<file path="src/rtl/if_pcnext_pkg.sv">
// Shared fetch-stage definitions: reset vector, PC step, FSM states and redirect entry.
package if_pcnext_pkg;

    localparam logic [31:0] RESET_VECTOR_DEFAULT = 32'hBFC0_0000;
    localparam logic [31:0] PC_STEP              = 32'd4;

    typedef enum logic [1:0] {
        ST_BOOT  = 2'd0,
        ST_FETCH = 2'd1,
        ST_ERR   = 2'd2
    } fetch_state_e;

    typedef struct packed {
        logic        valid;
        logic [31:0] addr;
    } redirect_t;

    function automatic logic is_misaligned(input logic [31:0] addr);
        return (addr & 32'h0000_0003) != 32'd0;
    endfunction

endpackage

</file>
<file path="src/rtl/if_pcnext_if.sv">
// Fetch-stage bus: hazard/redirect inputs, imem handshake and IF/ID outputs.
interface if_pcnext_if;

    logic        i_stallF;
    logic        i_pcsrcE;
    logic [31:0] i_addr_pcbranchE;
    logic        i_jumpD;
    logic [31:0] i_addr_pcjumpD;
    logic        i_imem_ready;

    logic [31:0] o_addr_pcF;
    logic [31:0] o_addr_pcadd4F;
    logic        o_imem_req;
    logic        o_validF;
    logic        o_flushD;
    logic        o_excp_misalign;

    modport master (
        input  i_stallF, i_pcsrcE, i_addr_pcbranchE, i_jumpD, i_addr_pcjumpD, i_imem_ready,
        output o_addr_pcF, o_addr_pcadd4F, o_imem_req, o_validF, o_flushD, o_excp_misalign
    );

    modport slave (
        output i_stallF, i_pcsrcE, i_addr_pcbranchE, i_jumpD, i_addr_pcjumpD, i_imem_ready,
        input  o_addr_pcF, o_addr_pcadd4F, o_imem_req, o_validF, o_flushD, o_excp_misalign
    );

endinterface

</file>
<file path="src/rtl/if_redirect_buf.sv">
// One-entry pending redirect: holds a branch/jump target seen while the fetch could not fire.
module if_redirect_buf
    import if_pcnext_pkg::*;
(
    input  logic        clk,
    input  logic        rst,
    input  logic        clr,
    input  logic        cap_en,
    input  logic        branch_valid,
    input  logic [31:0] branch_addr,
    input  logic        jump_valid,
    input  logic [31:0] jump_addr,
    output redirect_t   pending
);

    // A later EX branch is older in program order than any decode jump, so it always wins the slot.
    always_ff @(posedge clk) begin
        if (rst) begin
            pending <= '0;
        end else if (clr) begin
            pending <= '0;
        end else if (cap_en) begin
            if (branch_valid) begin
                pending <= '{valid: 1'b1, addr: branch_addr};
            end else if (jump_valid && !pending.valid) begin
                pending <= '{valid: 1'b1, addr: jump_addr};
            end
        end
    end

endmodule

</file>
<file path="src/rtl/if_pcnext.sv">
// Fetch PC sequencer: boot/fetch/error FSM, PC register and redirect selection.
module if_pcnext
    import if_pcnext_pkg::*;
#(
    parameter logic [31:0] RESET_VECTOR = RESET_VECTOR_DEFAULT
)(
    input  logic          i_clk,
    input  logic          i_rst,
    if_pcnext_if.master   bus
);

    fetch_state_e state_q;
    fetch_state_e state_d;
    logic [31:0]  pc_q;
    redirect_t    pend;
    logic         req;
    logic         fire;
    logic         redir_any;
    logic         redir_bad;
    logic [31:0]  redir_addr;

    // Priority: EX branch, then pending entry, then decode jump.
    always_comb begin
        redir_any  = bus.i_pcsrcE | pend.valid | bus.i_jumpD;
        redir_addr = bus.i_pcsrcE ? bus.i_addr_pcbranchE :
                     pend.valid   ? pend.addr            : bus.i_addr_pcjumpD;
        redir_bad  = redir_any & is_misaligned(redir_addr);
    end

    assign req  = (state_q == ST_FETCH) & ~bus.i_stallF & ~i_rst;
    assign fire = req & bus.i_imem_ready;

    always_ff @(posedge i_clk) begin
        if (i_rst) state_q <= ST_BOOT;
        else       state_q <= state_d;
    end

    always_comb begin
        state_d = state_q;
        unique case (state_q)
            ST_BOOT:  state_d = ST_FETCH;
            ST_FETCH: if (fire && redir_bad) state_d = ST_ERR;
            ST_ERR:   state_d = ST_ERR;
            default:  state_d = ST_BOOT;
        endcase
    end

    always_comb begin
        bus.o_addr_pcF      = pc_q;
        bus.o_addr_pcadd4F  = pc_q + PC_STEP;
        bus.o_imem_req      = req;
        bus.o_validF        = fire & ~redir_any;
        bus.o_flushD        = fire & redir_any & ~redir_bad;
        bus.o_excp_misalign = (state_q == ST_ERR) & ~i_rst;
    end

    // A misaligned target leaves the PC untouched; the FSM moves to ERR instead.
    always_ff @(posedge i_clk) begin
        if (i_rst) begin
            pc_q <= RESET_VECTOR;
        end else if (fire) begin
            if (!redir_any)      pc_q <= pc_q + PC_STEP;
            else if (!redir_bad) pc_q <= redir_addr;
        end
    end

    if_redirect_buf u_redirect_buf (
        .clk          (i_clk),
        .rst          (i_rst),
        .clr          (fire),
        .cap_en       ((state_q != ST_ERR) & ~fire),
        .branch_valid (bus.i_pcsrcE),
        .branch_addr  (bus.i_addr_pcbranchE),
        .jump_valid   (bus.i_jumpD),
        .jump_addr    (bus.i_addr_pcjumpD),
        .pending      (pend)
    );

endmodule

</file>
<file path="src/flat_wrapper.sv">
// flat-port wrapper written by rule: the top's interface ports become plain ports
module if_pcnext_flat import if_pcnext_pkg::*;
#(
    parameter logic [31:0] RESET_VECTOR = RESET_VECTOR_DEFAULT
)
  (i_clk, i_rst, bus_i_stallF, bus_i_pcsrcE, bus_i_addr_pcbranchE, bus_i_jumpD, bus_i_addr_pcjumpD, bus_i_imem_ready, bus_o_addr_pcF, bus_o_addr_pcadd4F, bus_o_imem_req, bus_o_validF, bus_o_flushD, bus_o_excp_misalign);
  if_pcnext_if bus_i ();
  input  logic i_clk;
  input  logic i_rst;
  input wire logic [$bits(bus_i.i_stallF)-1:0] bus_i_stallF;
  input wire logic [$bits(bus_i.i_pcsrcE)-1:0] bus_i_pcsrcE;
  input wire logic [$bits(bus_i.i_addr_pcbranchE)-1:0] bus_i_addr_pcbranchE;
  input wire logic [$bits(bus_i.i_jumpD)-1:0] bus_i_jumpD;
  input wire logic [$bits(bus_i.i_addr_pcjumpD)-1:0] bus_i_addr_pcjumpD;
  input wire logic [$bits(bus_i.i_imem_ready)-1:0] bus_i_imem_ready;
  output wire logic [$bits(bus_i.o_addr_pcF)-1:0] bus_o_addr_pcF;
  output wire logic [$bits(bus_i.o_addr_pcadd4F)-1:0] bus_o_addr_pcadd4F;
  output wire logic [$bits(bus_i.o_imem_req)-1:0] bus_o_imem_req;
  output wire logic [$bits(bus_i.o_validF)-1:0] bus_o_validF;
  output wire logic [$bits(bus_i.o_flushD)-1:0] bus_o_flushD;
  output wire logic [$bits(bus_i.o_excp_misalign)-1:0] bus_o_excp_misalign;
  assign bus_i.i_stallF = bus_i_stallF;
  assign bus_i.i_pcsrcE = bus_i_pcsrcE;
  assign bus_i.i_addr_pcbranchE = bus_i_addr_pcbranchE;
  assign bus_i.i_jumpD = bus_i_jumpD;
  assign bus_i.i_addr_pcjumpD = bus_i_addr_pcjumpD;
  assign bus_i.i_imem_ready = bus_i_imem_ready;
  assign bus_o_addr_pcF = bus_i.o_addr_pcF;
  assign bus_o_addr_pcadd4F = bus_i.o_addr_pcadd4F;
  assign bus_o_imem_req = bus_i.o_imem_req;
  assign bus_o_validF = bus_i.o_validF;
  assign bus_o_flushD = bus_i.o_flushD;
  assign bus_o_excp_misalign = bus_i.o_excp_misalign;
  if_pcnext #(.RESET_VECTOR(RESET_VECTOR)) u_core (.i_clk(i_clk), .i_rst(i_rst), .bus(bus_i));
endmodule
</file>
<file path="config.mk">
export PLATFORM = ihp-sg13g2
export DESIGN_NAME = if_pcnext_flat
export DESIGN_NICKNAME = d
export VERILOG_FILES = /design/src/rtl/if_pcnext_pkg.sv /design/src/rtl/if_pcnext_if.sv /design/src/rtl/if_redirect_buf.sv /design/src/rtl/if_pcnext.sv /design/src/flat_wrapper.sv
export SDC_FILE = /design/constraint.sdc
export NUM_CORES = 1
export LEC_CHECK = 0
export ABC_AREA = 1
export ABC_CLOCK_PERIOD_IN_PS = 4260
export BUFFER_PORTS_ARGS = -buffer_cell sg13g2_buf_2
export CELL_PAD_IN_SITES_DETAIL_PLACEMENT = 1
export CELL_PAD_IN_SITES_GLOBAL_PLACEMENT = 2
export CORE_ASPECT_RATIO = 1.1
export CORE_MARGIN = 24
export CORE_UTILIZATION = 32
export CTS_CLUSTER_SIZE = 8
export DETAILED_ROUTE_END_ITERATION = 16
export GPL_ROUTABILITY_DRIVEN = 1
export HOLD_SLACK_MARGIN = 0.12
export PLACE_DENSITY = 0.86
export SYNTH_ARGS = -nofsm -noshare
export SYNTH_HDL_FRONTEND = slang
export SYNTH_SLANG_ARGS = --single-unit
</file>
<file path="constraint.sdc">
create_clock -name i_clk -period 4.26 [get_ports i_clk]
set_clock_uncertainty 0.05 [all_clocks]
set_input_delay 0.852 -clock i_clk [delete_from_list [all_inputs] [get_ports i_clk]]
set_output_delay 0.852 -clock i_clk [all_outputs]
set_load 0.01 [all_outputs]
</file>
<file path="ihp-sg13g2_excerpts/config.mk">
# Excerpt of ihp-sg13g2/config.mk
# A value set with ?= is a default, which the design's own settings replace.
export DONT_USE_CELLS += \
sg13g2_lgcp_1 \
sg13g2_sighold \
sg13g2_slgcp_1 \
sg13g2_dfrbp_2
export MIN_ROUTING_LAYER    ?= Metal2
export MAX_ROUTING_LAYER    ?= Metal5
</file>
<file path="ihp-sg13g2_excerpts/tech.lef">
# Excerpt of ihp-sg13g2/lef/sg13g2_tech.lef
LAYER Metal2
  TYPE ROUTING ;
  DIRECTION VERTICAL ;
  PITCH 0.48 ;
  WIDTH 0.20 ;
END Metal2
LAYER Metal3
  TYPE ROUTING ;
  DIRECTION HORIZONTAL ;
  PITCH 0.42 ;
  WIDTH 0.20 ;
END Metal3
LAYER Metal4
  TYPE ROUTING ;
  DIRECTION VERTICAL ;
  PITCH 0.48 ;
  WIDTH 0.20 ;
END Metal4
LAYER Metal5
  TYPE ROUTING ;
  DIRECTION HORIZONTAL ;
  PITCH 0.42 ;
  WIDTH 0.20 ;
END Metal5
# Excerpt of ihp-sg13g2/lef/sg13g2_stdcell.lef
SITE CoreSite
  CLASS CORE ;
  SIZE 0.48 BY 3.78 ;
END CoreSite
</file>
<file path="ihp-sg13g2_excerpts/setRC.tcl">
# Excerpt of ihp-sg13g2/setRC.tcl
# kohm/um and pF/um, for estimates until the routed wires are extracted.
set_layer_rc -layer Metal2 -resistance 2.53519E-03 -capacitance 1.69121E-04
set_layer_rc -layer Metal3 -resistance 1.54329E-03 -capacitance 1.82832E-04
set_layer_rc -layer Metal4 -resistance 6.31424E-04 -capacitance 1.66454E-04
set_layer_rc -layer Metal5 -resistance 6.84051E-04 -capacitance 8.57431E-05
set_wire_rc -signal -resistance 2.07259E-03 -capacitance 1.73072E-04
set_wire_rc -clock -resistance 2.48603E-03 -capacitance 1.44812E-04
</file>
<file path="ihp-sg13g2_excerpts/cells.lib">
/* An excerpt, not the whole library; the values are those that the flow read. It holds, for a
   selection of cell families, the type with the most instances after synthesis of run 1. It also
   covers part of the worst setup path after layout of run 1. Some of that path's arcs have their
   delay table, with only the index points near the path's slews and loads. Everything else is left
   out. */
/* ihp-sg13g2/lib/sg13g2_stdcell_typ_1p20V_25C.lib */
library (sg13g2_stdcell_typ_1p20V_25C) {
  delay_model : table_lookup;
  capacitive_load_unit (1,pf);
  leakage_power_unit : "1pW";
  time_unit : "1ns";
  voltage_unit : "1V";
  nom_temperature : 25;
  nom_voltage : 1.2;
  operating_conditions (sg13g2_stdcell_typ_1p20V_25C) {
    process : 1;
    temperature : 25;
    voltage : 1.2;
  }
  lu_table_template (TIMING_DELAY_7x7ds1) {
    variable_1 : input_net_transition;
    variable_2 : total_output_net_capacitance;
  }
  cell (sg13g2_a21oi_1) {
    area : 9.072;
    cell_leakage_power : 114.477;
    pin (Y) {
      direction : "output";
      function : "!((A1*A2)+B1)";
    }
    pin (A1) {
      direction : "input";
      capacitance : 0.00301392;
    }
    pin (A2) {
      direction : "input";
      capacitance : 0.00304949;
    }
    pin (B1) {
      direction : "input";
      capacitance : 0.00287829;
    }
  }
  cell (sg13g2_buf_2) {
    area : 9.072;
    pin (X) {
      direction : "output";
      function : "A";
      timing () {
        related_pin : "A";
        timing_sense : positive_unate;
        timing_type : combinational;
        cell_rise (TIMING_DELAY_7x7ds1) {
          index_1 ("0.0186, 0.0966");
          index_2 ("0.001, 0.0468");
          values ( \
            "0.0560683, 0.126202", \
            "0.0935084, 0.164723" \
          );
        }
      }
    }
    pin (A) {
      direction : "input";
      capacitance : 0.00261926;
    }
  }
  cell (sg13g2_dfrbpq_1) {
    area : 48.9888;
    cell_leakage_power : 510.516;
    pin (Q) {
      direction : "output";
      function : "IQ";
      timing () {
        related_pin : "CLK";
        timing_sense : non_unate;
        timing_type : rising_edge;
        cell_rise (TIMING_DELAY_7x7ds1) {
          index_1 ("0.0186, 0.0966");
          index_2 ("0.001, 0.0234, 0.039");
          values ( \
            "0.156312, 0.221556, 0.264872", \
            "0.193883, 0.259702, 0.303134" \
          );
        }
      }
    }
    pin (CLK) {
      direction : "input";
      capacitance : 0.00276968;
    }
    pin (D) {
      direction : "input";
      capacitance : 0.00141962;
    }
    pin (RESET_B) {
      direction : "input";
      capacitance : 0.00508666;
    }
    ff (IQ,IQN) {
      clear : "RESET_B'";
      clocked_on : "CLK";
      next_state : "D";
    }
  }
  cell (sg13g2_nand2_1) {
    area : 7.2576;
    cell_leakage_power : 81.2456;
    pin (Y) {
      direction : "output";
      function : "!(A*B)";
    }
    pin (A) {
      direction : "input";
      capacitance : 0.00288593;
    }
    pin (B) {
      direction : "input";
      capacitance : 0.00297812;
    }
  }
  cell (sg13g2_nand4_1) {
    area : 10.8864;
    pin (Y) {
      direction : "output";
      function : "!(A*B*C*D)";
      timing () {
        related_pin : "A";
        timing_sense : negative_unate;
        timing_type : combinational;
        cell_fall (TIMING_DELAY_7x7ds1) {
          index_1 ("0.174, 0.3294");
          index_2 ("0.001, 0.0234");
          values ( \
            "0.101703, 0.302745", \
            "0.128065, 0.362824" \
          );
        }
      }
    }
    pin (A) {
      direction : "input";
      capacitance : 0.00287103;
    }
    pin (B) {
      direction : "input";
      capacitance : 0.00301034;
    }
    pin (C) {
      direction : "input";
      capacitance : 0.00302907;
    }
    pin (D) {
      direction : "input";
      capacitance : 0.00299934;
    }
  }
  cell (sg13g2_nor2_1) {
    area : 7.2576;
    cell_leakage_power : 82.9235;
    pin (Y) {
      direction : "output";
      function : "!(A+B)";
    }
    pin (A) {
      direction : "input";
      capacitance : 0.00304068;
    }
    pin (B) {
      direction : "input";
      capacitance : 0.00291906;
    }
  }
  cell (sg13g2_nor3_2) {
    area : 16.3296;
    pin (Y) {
      direction : "output";
      function : "!(A+B+C)";
      timing () {
        related_pin : "C";
        timing_sense : negative_unate;
        timing_type : combinational;
        cell_rise (TIMING_DELAY_7x7ds1) {
          index_1 ("0.0186, 0.0966, 0.174, 0.3294");
          index_2 ("0.001, 0.0468");
          values ( \
            "0.0462979, 0.253526", \
            "0.0695274, 0.282839", \
            "0.0837911, 0.313448", \
            "0.103388, 0.372808" \
          );
        }
      }
    }
    pin (A) {
      direction : "input";
      capacitance : 0.00575969;
    }
    pin (B) {
      direction : "input";
      capacitance : 0.0057518;
    }
    pin (C) {
      direction : "input";
      capacitance : 0.00557185;
    }
  }
  cell (sg13g2_o21ai_1) {
    area : 9.072;
    cell_leakage_power : 126.64;
    pin (Y) {
      direction : "output";
      function : "!((A1+A2)*B1)";
    }
    pin (A1) {
      direction : "input";
      capacitance : 0.00337155;
    }
    pin (A2) {
      direction : "input";
      capacitance : 0.0033406;
    }
    pin (B1) {
      direction : "input";
      capacitance : 0.00320963;
    }
  }
}
</file>
# --- Word-level counts from Yosys, hierarchy flattened ---
# Index checks and enable logic that the tools add are counted.
totals:
  in_bits: 70
  reg_bits: 67
op_classes:
  n_mux: 8
  n_eq_ne: 5
  addsub: 1
  bitwise: 16
  reduce_logical: 9
ops:
  columns: ["cell", "n"]
  rows:
  - ["$mux W32", 4]
  - ["$mux W33", 2]
  - ["$add A32 B3 Y32 const B", 1]
  - ["$reduce_bool A32 Y1", 1]
  - ["$and A1 B1 Y1", 9]
  - ["$ne A2 B2 Y1 const B", 3]
  - ["$pmux W2 S3", 1]
  - ["$not A1 Y1", 5]
  - ["$reduce_and A2 Y1", 2]
  - ["$eq A2 B1 Y1 const B", 1]
  - ["$eq A2 B2 Y1 const B", 1]
  - ["$logic_and A1 B1 Y1", 2]
  - ["$logic_not A2 Y1", 1]
  - ["$mux W2", 1]
  - ["$or A1 B1 Y1", 2]
  - ["$reduce_bool A2 Y1", 1]
  - ["$reduce_or A2 Y1", 1]
  - ["$logic_not A1 Y1", 1]

# --- Longest topological paths before layout ---
# Gate-level depths: netlist of run 1.
depth:
  word_depth: 7
  ltp_mapped: 14
  mapped_depth_nobuf: 14

# --- By module ---
# A second synthesis of run 1 with hierarchy kept.
unflattened:
  hier_cells: 699
  hier_area_um2: 9185.7
by_module_without_submodules:
  columns: ["mod", "n_inst", "area_per_inst_um2", "cells_per_inst"]
  rows:
  - ["if_pcnext", 1, 4996.3, 415]
  - ["if_redirect_buf", 1, 4189.4, 284]

# --- Least setup slack after synthesis of run 1 ---
# Ideal clock, no wire load.
synth_path:
  path_type: "register to output"
  startpoint: "reg u_core.pc_q[2] (netlist: u_core.bus.o_addr_pcF[2])"
  endpoint: "out bus_o_addr_pcadd4F[25]"
  stages_incl_launch_ff: 14
  required_time_ns: 3.358
  arrival_time_ns: 1.998
  slack_ns: 1.360
  cell_sequence: "dfrbpq_1 nand2_2 nor3_2 nand4_1 nor3_2 nand4_1 nor3_2 nand3_1 nor2_2 nand2_2 nor3_2 nand3_1 xnor2_1 inv_1"
synth_via:
  elab_chain_cells: 1
synth_lines:
  columns: ["item", "line", "rtl"]
  rows:
  - ["start: declaration", "if_pcnext.sv:14", "logic [31:0] pc_q;"]
  - ["start signal: assignment", "if_pcnext.sv:62", "if (!redir_any) pc_q <= pc_q + PC_STEP;"]
  - ["start signal: assignment", "if_pcnext.sv:63", "else if (!redir_bad) pc_q <= redir_addr;"]
  - ["$add A32 B3 Y32", "if_pcnext.sv:50", "bus.o_addr_pcadd4F = pc_q + PC_STEP;"]
  - ["end: declaration", "flat_wrapper.sv:17", "output wire logic [$bits(bus_i.o_addr_pcadd4F)-1:0] bus_o_addr_pcadd4F;"]
# No other way between the ends.

# --- Worst setup path in the final report of run 1 ---
layout_path:
  startpoint: "reg u_core.pc_q[2] (netlist: u_core.bus.o_addr_pcF[2])"
  endpoint: "out bus_o_addr_pcadd4F[28]"
# Same word-level chain as after synthesis.

# --- The excerpt's cells in the synthesized netlist of run 1 ---
synth_cells_by_type:
  columns: ["lib_cell", "n", "total_area_um2"]
  rows:
  - ["nand2_1", 89, 645.9]
  - ["a21oi_1", 88, 798.3]
  - ["nor2_1", 83, 602.4]
  - ["o21ai_1", 73, 662.3]
  - ["dfrbpq_1", 67, 3282.2]
  - ["nor3_2", 7, 114.3]
  - ["nand4_1", 3, 32.7]
  - ["buf_2", 1, 9.1]
  - ["other types (19)", 184, 1603.6]
  - ["total", 595, 7750.7]

# --- Worst setup path after layout of run 1, arc by arc ---
# With extracted wires. A load is pins plus wire; the timer also models wire resistance, so a delay can differ from the table's value at that load.
layout_path_start:
  path_type: "register to output"
  launch_clock_arrival_ns: 0.2912
layout_path_arcs:
  columns: ["lib_cell", "arc", "edge_in_out", "input_wire_delay_ns", "in_slew_ns", "fanout", "load_cap_pF", "cell_delay_ns"]
  rows:
  - ["dfrbpq_1", "CLK to Q", "rise to rise", 0.0000, 0.0274, 5, 0.0288, 0.2406]
  - ["nand2_2", "A to Y", "rise to fall", 0.0003, 0.1224, 3, 0.0201, 0.1065]
  - ["nor3_2", "C to Y", "fall to rise", 0.0002, 0.0849, 5, 0.0228, 0.1671]
  - ["nand4_1", "A to Y", "rise to fall", 0.0003, 0.1766, 3, 0.0192, 0.2655]
  - ["nor3_2", "C to Y", "fall to rise", 0.0003, 0.2504, 5, 0.0266, 0.2325]
  - ["nand4_1", "A to Y", "rise to fall", 0.0003, 0.2207, 3, 0.0183, 0.2724]
  - ["nor3_2", "C to Y", "fall to rise", 0.0002, 0.2498, 4, 0.0221, 0.2081]
  - ["nand3_1", "A to Y", "rise to fall", 0.0003, 0.1941, 4, 0.0248, 0.2684]
  - ["nor2_2", "B to Y", "fall to rise", 0.0003, 0.2355, 2, 0.0126, 0.1252]
  - ["nand2_2", "A to Y", "rise to fall", 0.0002, 0.1024, 2, 0.0096, 0.0725]
  - ["nor3_2", "C to Y", "fall to rise", 0.0001, 0.0528, 6, 0.0290, 0.1847]
  - ["nand4_1", "A to Y", "rise to fall", 0.0005, 0.2124, 2, 0.0110, 0.2014]
  - ["nand2_1", "A to Y", "fall to rise", 0.0000, 0.1734, 2, 0.0089, 0.0926]
  - ["and2_1", "A to X", "rise to rise", 0.0001, 0.0720, 1, 0.0031, 0.0949]
  - ["buf_2", "A to X", "rise to rise", 0.0000, 0.0280, 1, 0.0157, 0.0830]
layout_capture:
  arrival_time_ns: 2.9100
  required_time_ns: 3.3580
  slack_ns: 0.4480

==> results of run 1 <==
==> worst min-delay path, delay by kind of cell, from the launching register on <==
kind	cells	cell delay (ns)
and+or+nand+nor	1	0.04
DFF	1	0.18
buffers and inverters	1	0.04
==> state kept, by name, summed over array words and instances, names as in the netlist <==
| name | count |
|---|---|
| u_core.bus.o_addr_pcF | 32 |
| u_core.state_q | 2 |
| u_core.u_redirect_buf.pending | 33 |
==> metal layers <==
layer | routed length (µm) | GRT usage | vias up | part of all wire
Metal2 | 13100 | 0.200 | 2064 | 0.57
Metal4 | 647 | 0.00202 | 0 | 0.028
Metal1 | - | - | 2453 | -
Metal3 | 9340 | 0.110 | 83 | 0.40
Metal5 | 0 | 0 | - | 0
==> area by class of cell <==
cell class,count,share of cell area
Clock buffer,17,0.0723
Clock inverter,13,0.00682
Inverter,52,0.0276
Multi-Input combinational cell,436,0.375
Sequential cell,67,0.316
Tie cell,67,0.0469
Timing Repair Buffer,187,0.155
==> worst min-delay path by stage <==
stage	cells after the start	from	endpoint
finish	2	u_core.bus.o_addr_pcF[0]$_SDFFE_PP0P_	u_core.bus.o_addr_pcF[0]$_SDFFE_PP0P_
global route	2	u_core.bus.o_addr_pcF[0]$_SDFFE_PP0P_	u_core.bus.o_addr_pcF[0]$_SDFFE_PP0P_
CTS	2	u_core.bus.o_addr_pcF[1]$_SDFFE_PP0P_	u_core.bus.o_addr_pcF[1]$_SDFFE_PP0P_
detailed placement	2	u_core.bus.o_addr_pcF[1]$_SDFFE_PP0P_	u_core.bus.o_addr_pcF[1]$_SDFFE_PP0P_
global placement	2	u_core.bus.o_addr_pcF[1]$_SDFFE_PP0P_	u_core.bus.o_addr_pcF[1]$_SDFFE_PP0P_
floorplan	1	u_core.state_q[1]$_SDFFE_PP0P_	u_core.state_q[0]$_SDFFE_PP0P_
==> cell usage after synthesis, types with 3 or more instances <==
cell,number,share of area
nand4_1,3,0.0042
o21ai_1,73,0.085
nor2_1,83,0.078
nand3_1,13,0.015
a22oi_1,10,0.014
buf_1,38,0.036
nor2b_1,16,0.019
inv_1,50,0.035
nor3_2,7,0.015
xnor2_1,9,0.017
a21oi_1,88,0.10
dfrbpq_1,67,0.42
a221oi_1,13,0.024
xor2_1,6,0.011
nand2_1,89,0.083
nor3_1,14,0.016
nand2_2,3,0.0042
==> per-stage QoR <==
step	power [mW]	setup WS [ns]	hold WS, ns	util
after floorplan	1.01	1.36	0.215	-
after global placement	1.09	0.962	0.233	0.406
after detailed placement	1.09	0.767	0.237	0.406
after CTS	1.91	0.445	0.247	0.440
after global routing	1.97	0.175	0.264	0.440
final	1.90	0.448	0.247	0.440
==> cell families after synthesis <==
kind of cell,synth area share
compound gates,0.229
xor+xnor,0.0281
buf+inv,0.0737
flops,0.423
other cells,0.000936
simple gates,0.245
==> power groups by stage <==
stage / combinational, mW / sequential, mW / clock [mW]
after floorplan: 0.111 / 0.899 / 0
after global placement: 0.186 / 0.900 / 0
after detailed placement: 0.190 / 0.902 / 0
after CTS: 0.192 / 0.894 / 0.828
after global routing: 0.217 / 0.896 / 0.860
final: 0.191 / 0.894 / 0.813
==> impl_metrics.env, run 1 <==
export IMPL_status="finished with violations"
export IMPL_violations="fanout limit"
export IMPL_p_seq_frac=0.471
export IMPL_crit_chain="nand2_2 -> nor3_2 -> nand4_1 -> nor3_2 -> nand4_1 -> nor3_2 -> nand3_1 -> nor2_2 -> nand2_2 -> nor3_2 -> nand4_1 -> nand2_1 -> and2_1 -> buf_2"
export IMPL_dieArea_um2=41500
export IMPL_routed_wl_mm=23.1
export IMPL_synthCells=595
export IMPL_wl_per_cell_um=27.5
export IMPL_numCtsBuffers=17
export IMPL_cp_endpoint="bus_o_addr_pcadd4F[28]"
export IMPL_critPathLaunch="u_core.bus.o_addr_pcF[2]$_SDFFE_PP0P_"
export IMPL_max_slew_margin=0.857
export IMPL_clockBufferDepth=2
export IMPL_leakage_nw=788
export IMPL_yosysWarnings=1
export IMPL_slowest_stage="nand4_1"
export IMPL_via_per_inst=5.48
export IMPL_numPortBuffers=137
export IMPL_netSwitchingFraction=0.198
export IMPL_start_kind="flip-flop"
export IMPL_crit_top_cell="nor3_2"
export IMPL_fp_dieH_um=211
export IMPL_grt_pass1_wl_mm=35.3
export IMPL_ctsResizeCount=0
export IMPL_cts_tree="done"
export IMPL_gp_congestion=0.535
export IMPL_ys_seq_area_frac=0.423
export IMPL_ir_drop_v=0.00659
export IMPL_combPwrFrac=0.100
export IMPL_grt_pass1_vias=5013
export IMPL_root_buffer="buf_8"
export IMPL_cp_num_buf_inv=1
export IMPL_ioPinCount=138
export IMPL_crit_type="flip-flop to output pin"
export IMPL_n_fill_cell=1791
export IMPL_ant_nets=0
export IMPL_clk_pin_slew_ns=0.03
export IMPL_coreArea_um2=23500
export IMPL_seqCellArea_um2=3280
export IMPL_rr_endpoint="u_core.bus.o_addr_pcF[28]$_SDFFE_PP1P_"
export IMPL_dr_pass1_iters=4
export IMPL_layout_commonest_cell="buf_2"
export IMPL_drcViolationCount=0
export IMPL_reg2reg_depth=14
export IMPL_dp_hpwl_mm=19.2
export IMPL_dp_cells=809
export IMPL_pwr_share_clk=0.428
export IMPL_layout_cells_non_filler=839
export IMPL_critical_path_top_delay_family="simple AND/OR/NAND/NOR gates"
export IMPL_holdBufCountCts=0
export IMPL_synthFlopType="dfrbpq_1"
export IMPL_netlist_area_um2=7750
export IMPL_grt_use_total=0.0754
export IMPL_htreeDepth=4
export IMPL_clk_latency_ns=0.30
export IMPL_grt_setup_unrepaired="no"
export IMPL_tapcell_inserted=0
export IMPL_power_density_nw_per_um2=183
export IMPL_diodes=0
export IMPL_start_util=0.329
export IMPL_crit_cells=14
export IMPL_drtIter0Drc=260
export IMPL_cp_max_fo=6
export IMPL_hold_viol=0
export IMPL_setup_violations=0
export IMPL_num_nets_final=898
export IMPL_max_stage_delay_ns=0.27
export IMPL_drive_above_1_share=0.200
export IMPL_switchingPower_uw=376
export IMPL_syn2layout_area_growth_pct=33.8
export IMPL_synth_area_per_cell_um2=13.0
export IMPL_crit_path_end_kind="output pin"
export IMPL_r2r_start="u_core.bus.o_addr_pcF[2]$_SDFFE_PP0P_"
export IMPL_slew_viol_final=0
export IMPL_placed_area_um2=9550
export IMPL_max_slew_worst_pin_slew_ns=0.359
export IMPL_fin_area_um2=10400
export IMPL_tns_ns=0
export IMPL_grt_overflow=0
export IMPL_cap_violations=0
export IMPL_mostFrequentLayoutCells="buf_2 (137), nand2_1 (89), a21oi_1 (88)"
export IMPL_cp_data_arrival_time_ns=2.91
export IMPL_postCtsSetupBuffers=0
export IMPL_fmax_ghz=0.262
export IMPL_fin_crit_sh=0.895
export IMPL_synth_seq_cells=67
export IMPL_period_needed_ns=3.81
export IMPL_synth_cell_types=27
export IMPL_required_ns=3.36
export IMPL_vias=4600
export IMPL_cts_sinks=67
export IMPL_rows=42
export IMPL_intPower_mw=1.52
export IMPL_die_w_um=196
export IMPL_antenna_found_initial=0
export IMPL_multi_input_area_um2=3890
export IMPL_grt_max_degree=17
export IMPL_r2r_slack_ns=1.51
export IMPL_drv_fanout=1
export IMPL_min_path_type="flip-flop to flip-flop"
(Power assumes the default switching activity.)
==> inputs of run 2 (changes only) <==
Settings changed: CELL_PAD_IN_SITES_GLOBAL_PLACEMENT 2 to 1, PLACE_DENSITY 0.86 to 0.72.
==> run 2 against run 1 <==
The run still ends with fanout limit unresolved. Sequential power about the same. Design area decreased by 0.14%. Via count increased by 0.70%. Cell count decreased by 0.24%. Maximum frequency increased by 2.5%. Highest routed layer unchanged.
==> impl_metrics.env, run 2 (synthesized netlist as in run 1, its figures left out) <==
export IMPL_status="finished with violations"
export IMPL_htreeDepth=4
export IMPL_cp_data_arrival_time_ns=2.82
export IMPL_coreArea_um2=23500
export IMPL_antenna_found_initial=0
export IMPL_clk_pin_slew_ns=0.03
export IMPL_fmax_ghz=0.269
export IMPL_top_register="u_core.u_redirect_buf.pending"
export IMPL_gp_congestion=0.529
export IMPL_dr_pass1_iters=7
export IMPL_postCtsSetupBuffers=0
export IMPL_hold_viol=0
export IMPL_holdPathEnd="u_core.bus.o_addr_pcF[1]$_SDFFE_PP0P_"
export IMPL_period_needed_ns=3.72
export IMPL_num_nets_final=896
export IMPL_pwr_share_clk=0.429
export IMPL_slew_viol_final=0
export IMPL_drtIter0Drc=265
export IMPL_crit_path_end_kind="output pin"
export IMPL_hold_ws_ns=0.239
export IMPL_cts_sinks=67
export IMPL_setup_violations=0
export IMPL_violations="fanout limit"
export IMPL_ctsResizeCount=0
export IMPL_p_seq_frac=0.472
export IMPL_routed_wl_mm=22.9
export IMPL_leakage_nw=787
export IMPL_largest_reg_flops=33
export IMPL_tapcell_inserted=0
export IMPL_reg2reg_depth=14
export IMPL_diodes=0
export IMPL_wl_per_cell_um=27.3
export IMPL_die_w_um=196
export IMPL_ioPinCount=138
export IMPL_numCtsBuffers=17
export IMPL_dp_slack_ns=0.866
export IMPL_fin_crit_sh=0.873
export IMPL_r2r_start="u_core.bus.o_addr_pcF[2]$_SDFFE_PP0P_"
export IMPL_numPortBuffers=137
export IMPL_critPathLaunch="u_core.bus.o_addr_pcF[2]$_SDFFE_PP0P_"
export IMPL_drcViolationCount=0
export IMPL_via_per_inst=5.53
export IMPL_crit_type="flip-flop to output pin"
export IMPL_ir_drop_v=0.00363
export IMPL_grt_max_degree=17
export IMPL_required_ns=3.36
export IMPL_max_slew_worst_pin_slew_ns=0.504
export IMPL_hold_depth=2
export IMPL_layout_commonest_cell="buf_2"
export IMPL_placed_area_um2=9540
export IMPL_start_util=0.329
export IMPL_fp_dieH_um=211
export IMPL_grt_setup_unrepaired="no"
export IMPL_max_slew_margin=0.799
export IMPL_fin_util=0.440
export IMPL_intPower_mw=1.52
export IMPL_cp_max_fo=6
export IMPL_rr_endpoint="u_core.bus.o_addr_pcF[29]$_SDFFE_PP1P_"
export IMPL_cts_tree="done"
export IMPL_grt_use_total=0.0734
export IMPL_r2r_slack_ns=1.59
export IMPL_grt_pass1_wl_mm=34.5
export IMPL_finalWorstSetupSlack_ns=0.541
export IMPL_mostFrequentLayoutCells="buf_2 (137), nand2_1 (89), a21oi_1 (88)"
export IMPL_min_path_type="flip-flop to flip-flop"
export IMPL_syn2layout_area_growth_pct=33.6
export IMPL_rows=42
export IMPL_cap_violations=0
export IMPL_vias=4632
export IMPL_root_buffer="buf_8"
export IMPL_tns_ns=0
export IMPL_drive_above_1_share=0.201
export IMPL_netSwitchingFraction=0.199
export IMPL_grt_overflow=0
export IMPL_clockBufferDepth=2
export IMPL_fin_area_um2=10400
export IMPL_clk_latency_ns=0.29
export IMPL_start_kind="flip-flop"
export IMPL_dieArea_um2=41500
export IMPL_ant_nets=0
export IMPL_hold_path_startpoint="u_core.bus.o_addr_pcF[1]$_SDFFE_PP0P_"
export IMPL_power_density_nw_per_um2=183
export IMPL_holdBufCountCts=0
export IMPL_drv_fanout=1
export IMPL_combPwrFrac=0.099
export IMPL_dp_hpwl_mm=18.8
export IMPL_grt_pass1_vias=4899
export IMPL_switchingPower_uw=377
run 2: cell types whose count changed in the layout (fill, tap and decap cells not counted):
cell   previous run  this run
buf_1            50        48
run 2: stage by stage:
step / total power, mW / cells
2_1_floorplan: 1.01 / 661
3_3_place_gp: 1.08 / 807
3_5_place_dp: 1.09 / 807
4_1_cts: 1.91 / 837
5_1_grt: 1.97 / 837
6_report: 1.90 / 837
run 2: how the worst max path moves through the flow:
stage,endpoint,cells after the start
2_1_floorplan,bus_o_addr_pcadd4F[25],13
3_3_place_gp,bus_o_addr_pcadd4F[25],14
6_report,bus_o_addr_pcadd4F[25],14
4_1_cts,bus_o_addr_pcadd4F[25],14
5_1_grt,bus_o_addr_pcadd4F[25],14
3_5_place_dp,bus_o_addr_pcadd4F[25],14
run 2: cell type report:
cell class	instances	area (µm²)
Fill cell	1809	13200
Clock buffer	17	749
Clock inverter	13	70.8
Timing Repair Buffer	185	1590
Sequential cell	67	3280
Inverter	52	287
Multi-Input combinational cell	436	3890
Tie cell	67	486
run 2: power groups by stage:
stage / registers (mW) / logic, mW / clock network [mW]
2_1_floorplan: 0.899 / 0.111 / 0
3_3_place_gp: 0.901 / 0.183 / 0
3_5_place_dp: 0.902 / 0.187 / 0
4_1_cts: 0.895 / 0.189 / 0.826
5_1_grt: 0.897 / 0.214 / 0.854
6_report: 0.895 / 0.188 / 0.814
run 2: worst max-delay path: stages (launching register included):
cell and delay, ns:
dfrbpq_1 0.23, nand2_2 0.10, nor3_2 0.17, nand4_1 0.25
nor3_2 0.21, nand4_1 0.26, nor3_2 0.20, nand3_1 0.28
nor2_2 0.12, nand2_2 0.07, nor3_2 0.19, nand3_1 0.16
xnor2_1 0.14, inv_1 0.05, buf_2 0.09
run 2: metal layers:
layer | GRT usage | wire length, µm
Metal2 | 0.191 | 13100
Metal5 | 0 | 0
Metal4 | 0.00138 | 359
Metal3 | 0.110 | 9430
==> inputs of run 3 (changes only) <==
Settings changed: RECOVER_POWER set to 50.
==> run 3 against run 2 <==
The run still ends with fanout limit unresolved. Cell count is the same. Global-route usage is the same. Clock power is essentially flat. Sequential cell count is the same. Maximum frequency shrank 1.4%. Total power shrank 0.21%. Largest power group unchanged.
==> impl_metrics.env, run 3 (synthesized netlist as in run 1, its figures left out) <==
export IMPL_required_ns=3.36
export IMPL_hold_viol=0
export IMPL_postCtsSetupBuffers=0
export IMPL_die_w_um=196
export IMPL_mostFrequentLayoutCells="buf_2 (95), nand2_1 (90), buf_1 (90)"
export IMPL_violations="fanout limit"
export IMPL_cp_max_fo=6
export IMPL_ioPinCount=138
export IMPL_hold_ws_ns=0.236
export IMPL_start_util=0.329
export IMPL_drive_above_1_share=0.149
export IMPL_cts_tree="done"
export IMPL_clockBufferDepth=2
export IMPL_grt_overflow=0
export IMPL_period_needed_ns=3.77
export IMPL_dp_slack_ns=0.866
export IMPL_fin_crit_sh=0.885
export IMPL_layout_commonest_cell="buf_2"
export IMPL_numPortBuffers=137
export IMPL_dp_cells=807
export IMPL_min_path_type="flip-flop to flip-flop"
export IMPL_layout_cells_non_filler=837
export IMPL_drtIter0Drc=237
export IMPL_crit_path_end_kind="output pin"
export IMPL_gp_congestion=0.529
export IMPL_tns_ns=0
export IMPL_dieArea_um2=41500
export IMPL_setup_violations=0
export IMPL_vias=4647
export IMPL_wl_per_cell_um=27.2
export IMPL_power_density_nw_per_um2=184
export IMPL_holdBufCountCts=0
export IMPL_fp_dieH_um=211
export IMPL_crit_type="flip-flop to output pin"
export IMPL_slew_viol_final=0
export IMPL_dr_pass1_iters=7
export IMPL_drv_fanout=1
export IMPL_top_register="u_core.u_redirect_buf.pending"
export IMPL_antenna_found_initial=0
export IMPL_r2r_start="u_core.bus.o_addr_pcF[2]$_SDFFE_PP0P_"
export IMPL_routed_wl_mm=22.8
export IMPL_grt_setup_unrepaired="no"
export IMPL_cts_sinks=67
export IMPL_ctsResizeCount=0
export IMPL_reg2reg_depth=14
export IMPL_fmax_ghz=0.265
export IMPL_clk_latency_ns=0.29
export IMPL_grt_use_total=0.0734
export IMPL_rows=42
export IMPL_coreArea_um2=23500
export IMPL_cp_data_arrival_time_ns=2.87
export IMPL_fin_util=0.436
export IMPL_largest_reg_flops=33
export IMPL_htreeDepth=4
export IMPL_leakage_nw=787
export IMPL_drcViolationCount=0
export IMPL_start_kind="flip-flop"
export IMPL_root_buffer="buf_8"
export IMPL_grt_pass1_vias=4899
export IMPL_max_slew_margin=0.791
export IMPL_via_per_inst=5.55
export IMPL_cap_violations=0
export IMPL_clk_pin_slew_ns=0.03
export IMPL_grt_pass1_wl_mm=34.5
export IMPL_hold_depth=2
export IMPL_tapcell_inserted=0
export IMPL_finalWorstSetupSlack_ns=0.490
export IMPL_dp_hpwl_mm=18.8
export IMPL_numCtsBuffers=17
export IMPL_hold_path_startpoint="u_core.bus.o_addr_pcF[0]$_SDFFE_PP0P_"
export IMPL_diodes=0
export IMPL_syn2layout_area_growth_pct=32.6
export IMPL_ir_drop_v=0.00360
export IMPL_status="finished with violations"
export IMPL_critPathLaunch="u_core.bus.o_addr_pcF[2]$_SDFFE_PP0P_"
export IMPL_ant_nets=0
export IMPL_grt_max_degree=17
export IMPL_n_fill_cell=1825
export IMPL_max_slew_worst_pin_slew_ns=0.524
export IMPL_num_nets_final=896
-- run 3: critical path: stages, from the launching register on --
cell,delay (ns)
dfrbpq_1,0.22
nand2_1,0.14
nor3_2,0.19
nand4_1,0.25
nor3_2,0.21
nand4_1,0.26
nor3_2,0.20
nand3_1,0.28
nor2_2,0.13
nand2_2,0.08
nor3_2,0.18
nand3_1,0.16
xnor2_1,0.14
inv_1,0.05
buf_2,0.08
-- run 3: per-layer routing --
metal	up-vias	routed length [µm]	track usage
Metal1	2458	-	-
Metal2	2118	12900	0.191
Metal3	71	9390	0.110
Metal4	0	511	0.00138
Metal5	-	0	0
-- run 3: path summary, 6_finish.rpt --
path                                                                to  slack, ns
worst max-delay path                            bus_o_addr_pcadd4F[25]       0.49
worst min-delay path             u_core.bus.o_addr_pcF[0]$_SDFFE_PP0P_       0.24
worst max register to register  u_core.bus.o_addr_pcF[29]$_SDFFE_PP1P_       1.54
worst min register to register   u_core.bus.o_addr_pcF[0]$_SDFFE_PP0P_       0.24
-- run 3: area by class of cell --
class | instances | area [µm²] | share of cell area
inverters | 52 | 287 | 0.0279
flip-flops and latches | 67 | 3280 | 0.319
repair buffers | 185 | 1520 | 0.147
tie cells | 67 | 486 | 0.0473
clock buffers | 17 | 749 | 0.0729
multi-input cells | 436 | 3890 | 0.378
clock inverters | 13 | 70.8 | 0.00689
-- run 3: through the flow --
step / instance area (µm²) / total power [mW]
after floorplan: 8230 / 1.01
after global placement: 9540 / 1.08
after detailed placement: 9540 / 1.09
after CTS: 10400 / 1.91
after global routing: 10300 / 1.96
final: 10300 / 1.89
-- run 3: power breakdown --
part           internal [mW]  switching, mW  total (mW)
Clock                  0.570          0.241       0.812
Combinational         0.0665          0.120       0.187
Sequential             0.881         0.0133       0.895
Total                   1.52          0.375        1.89
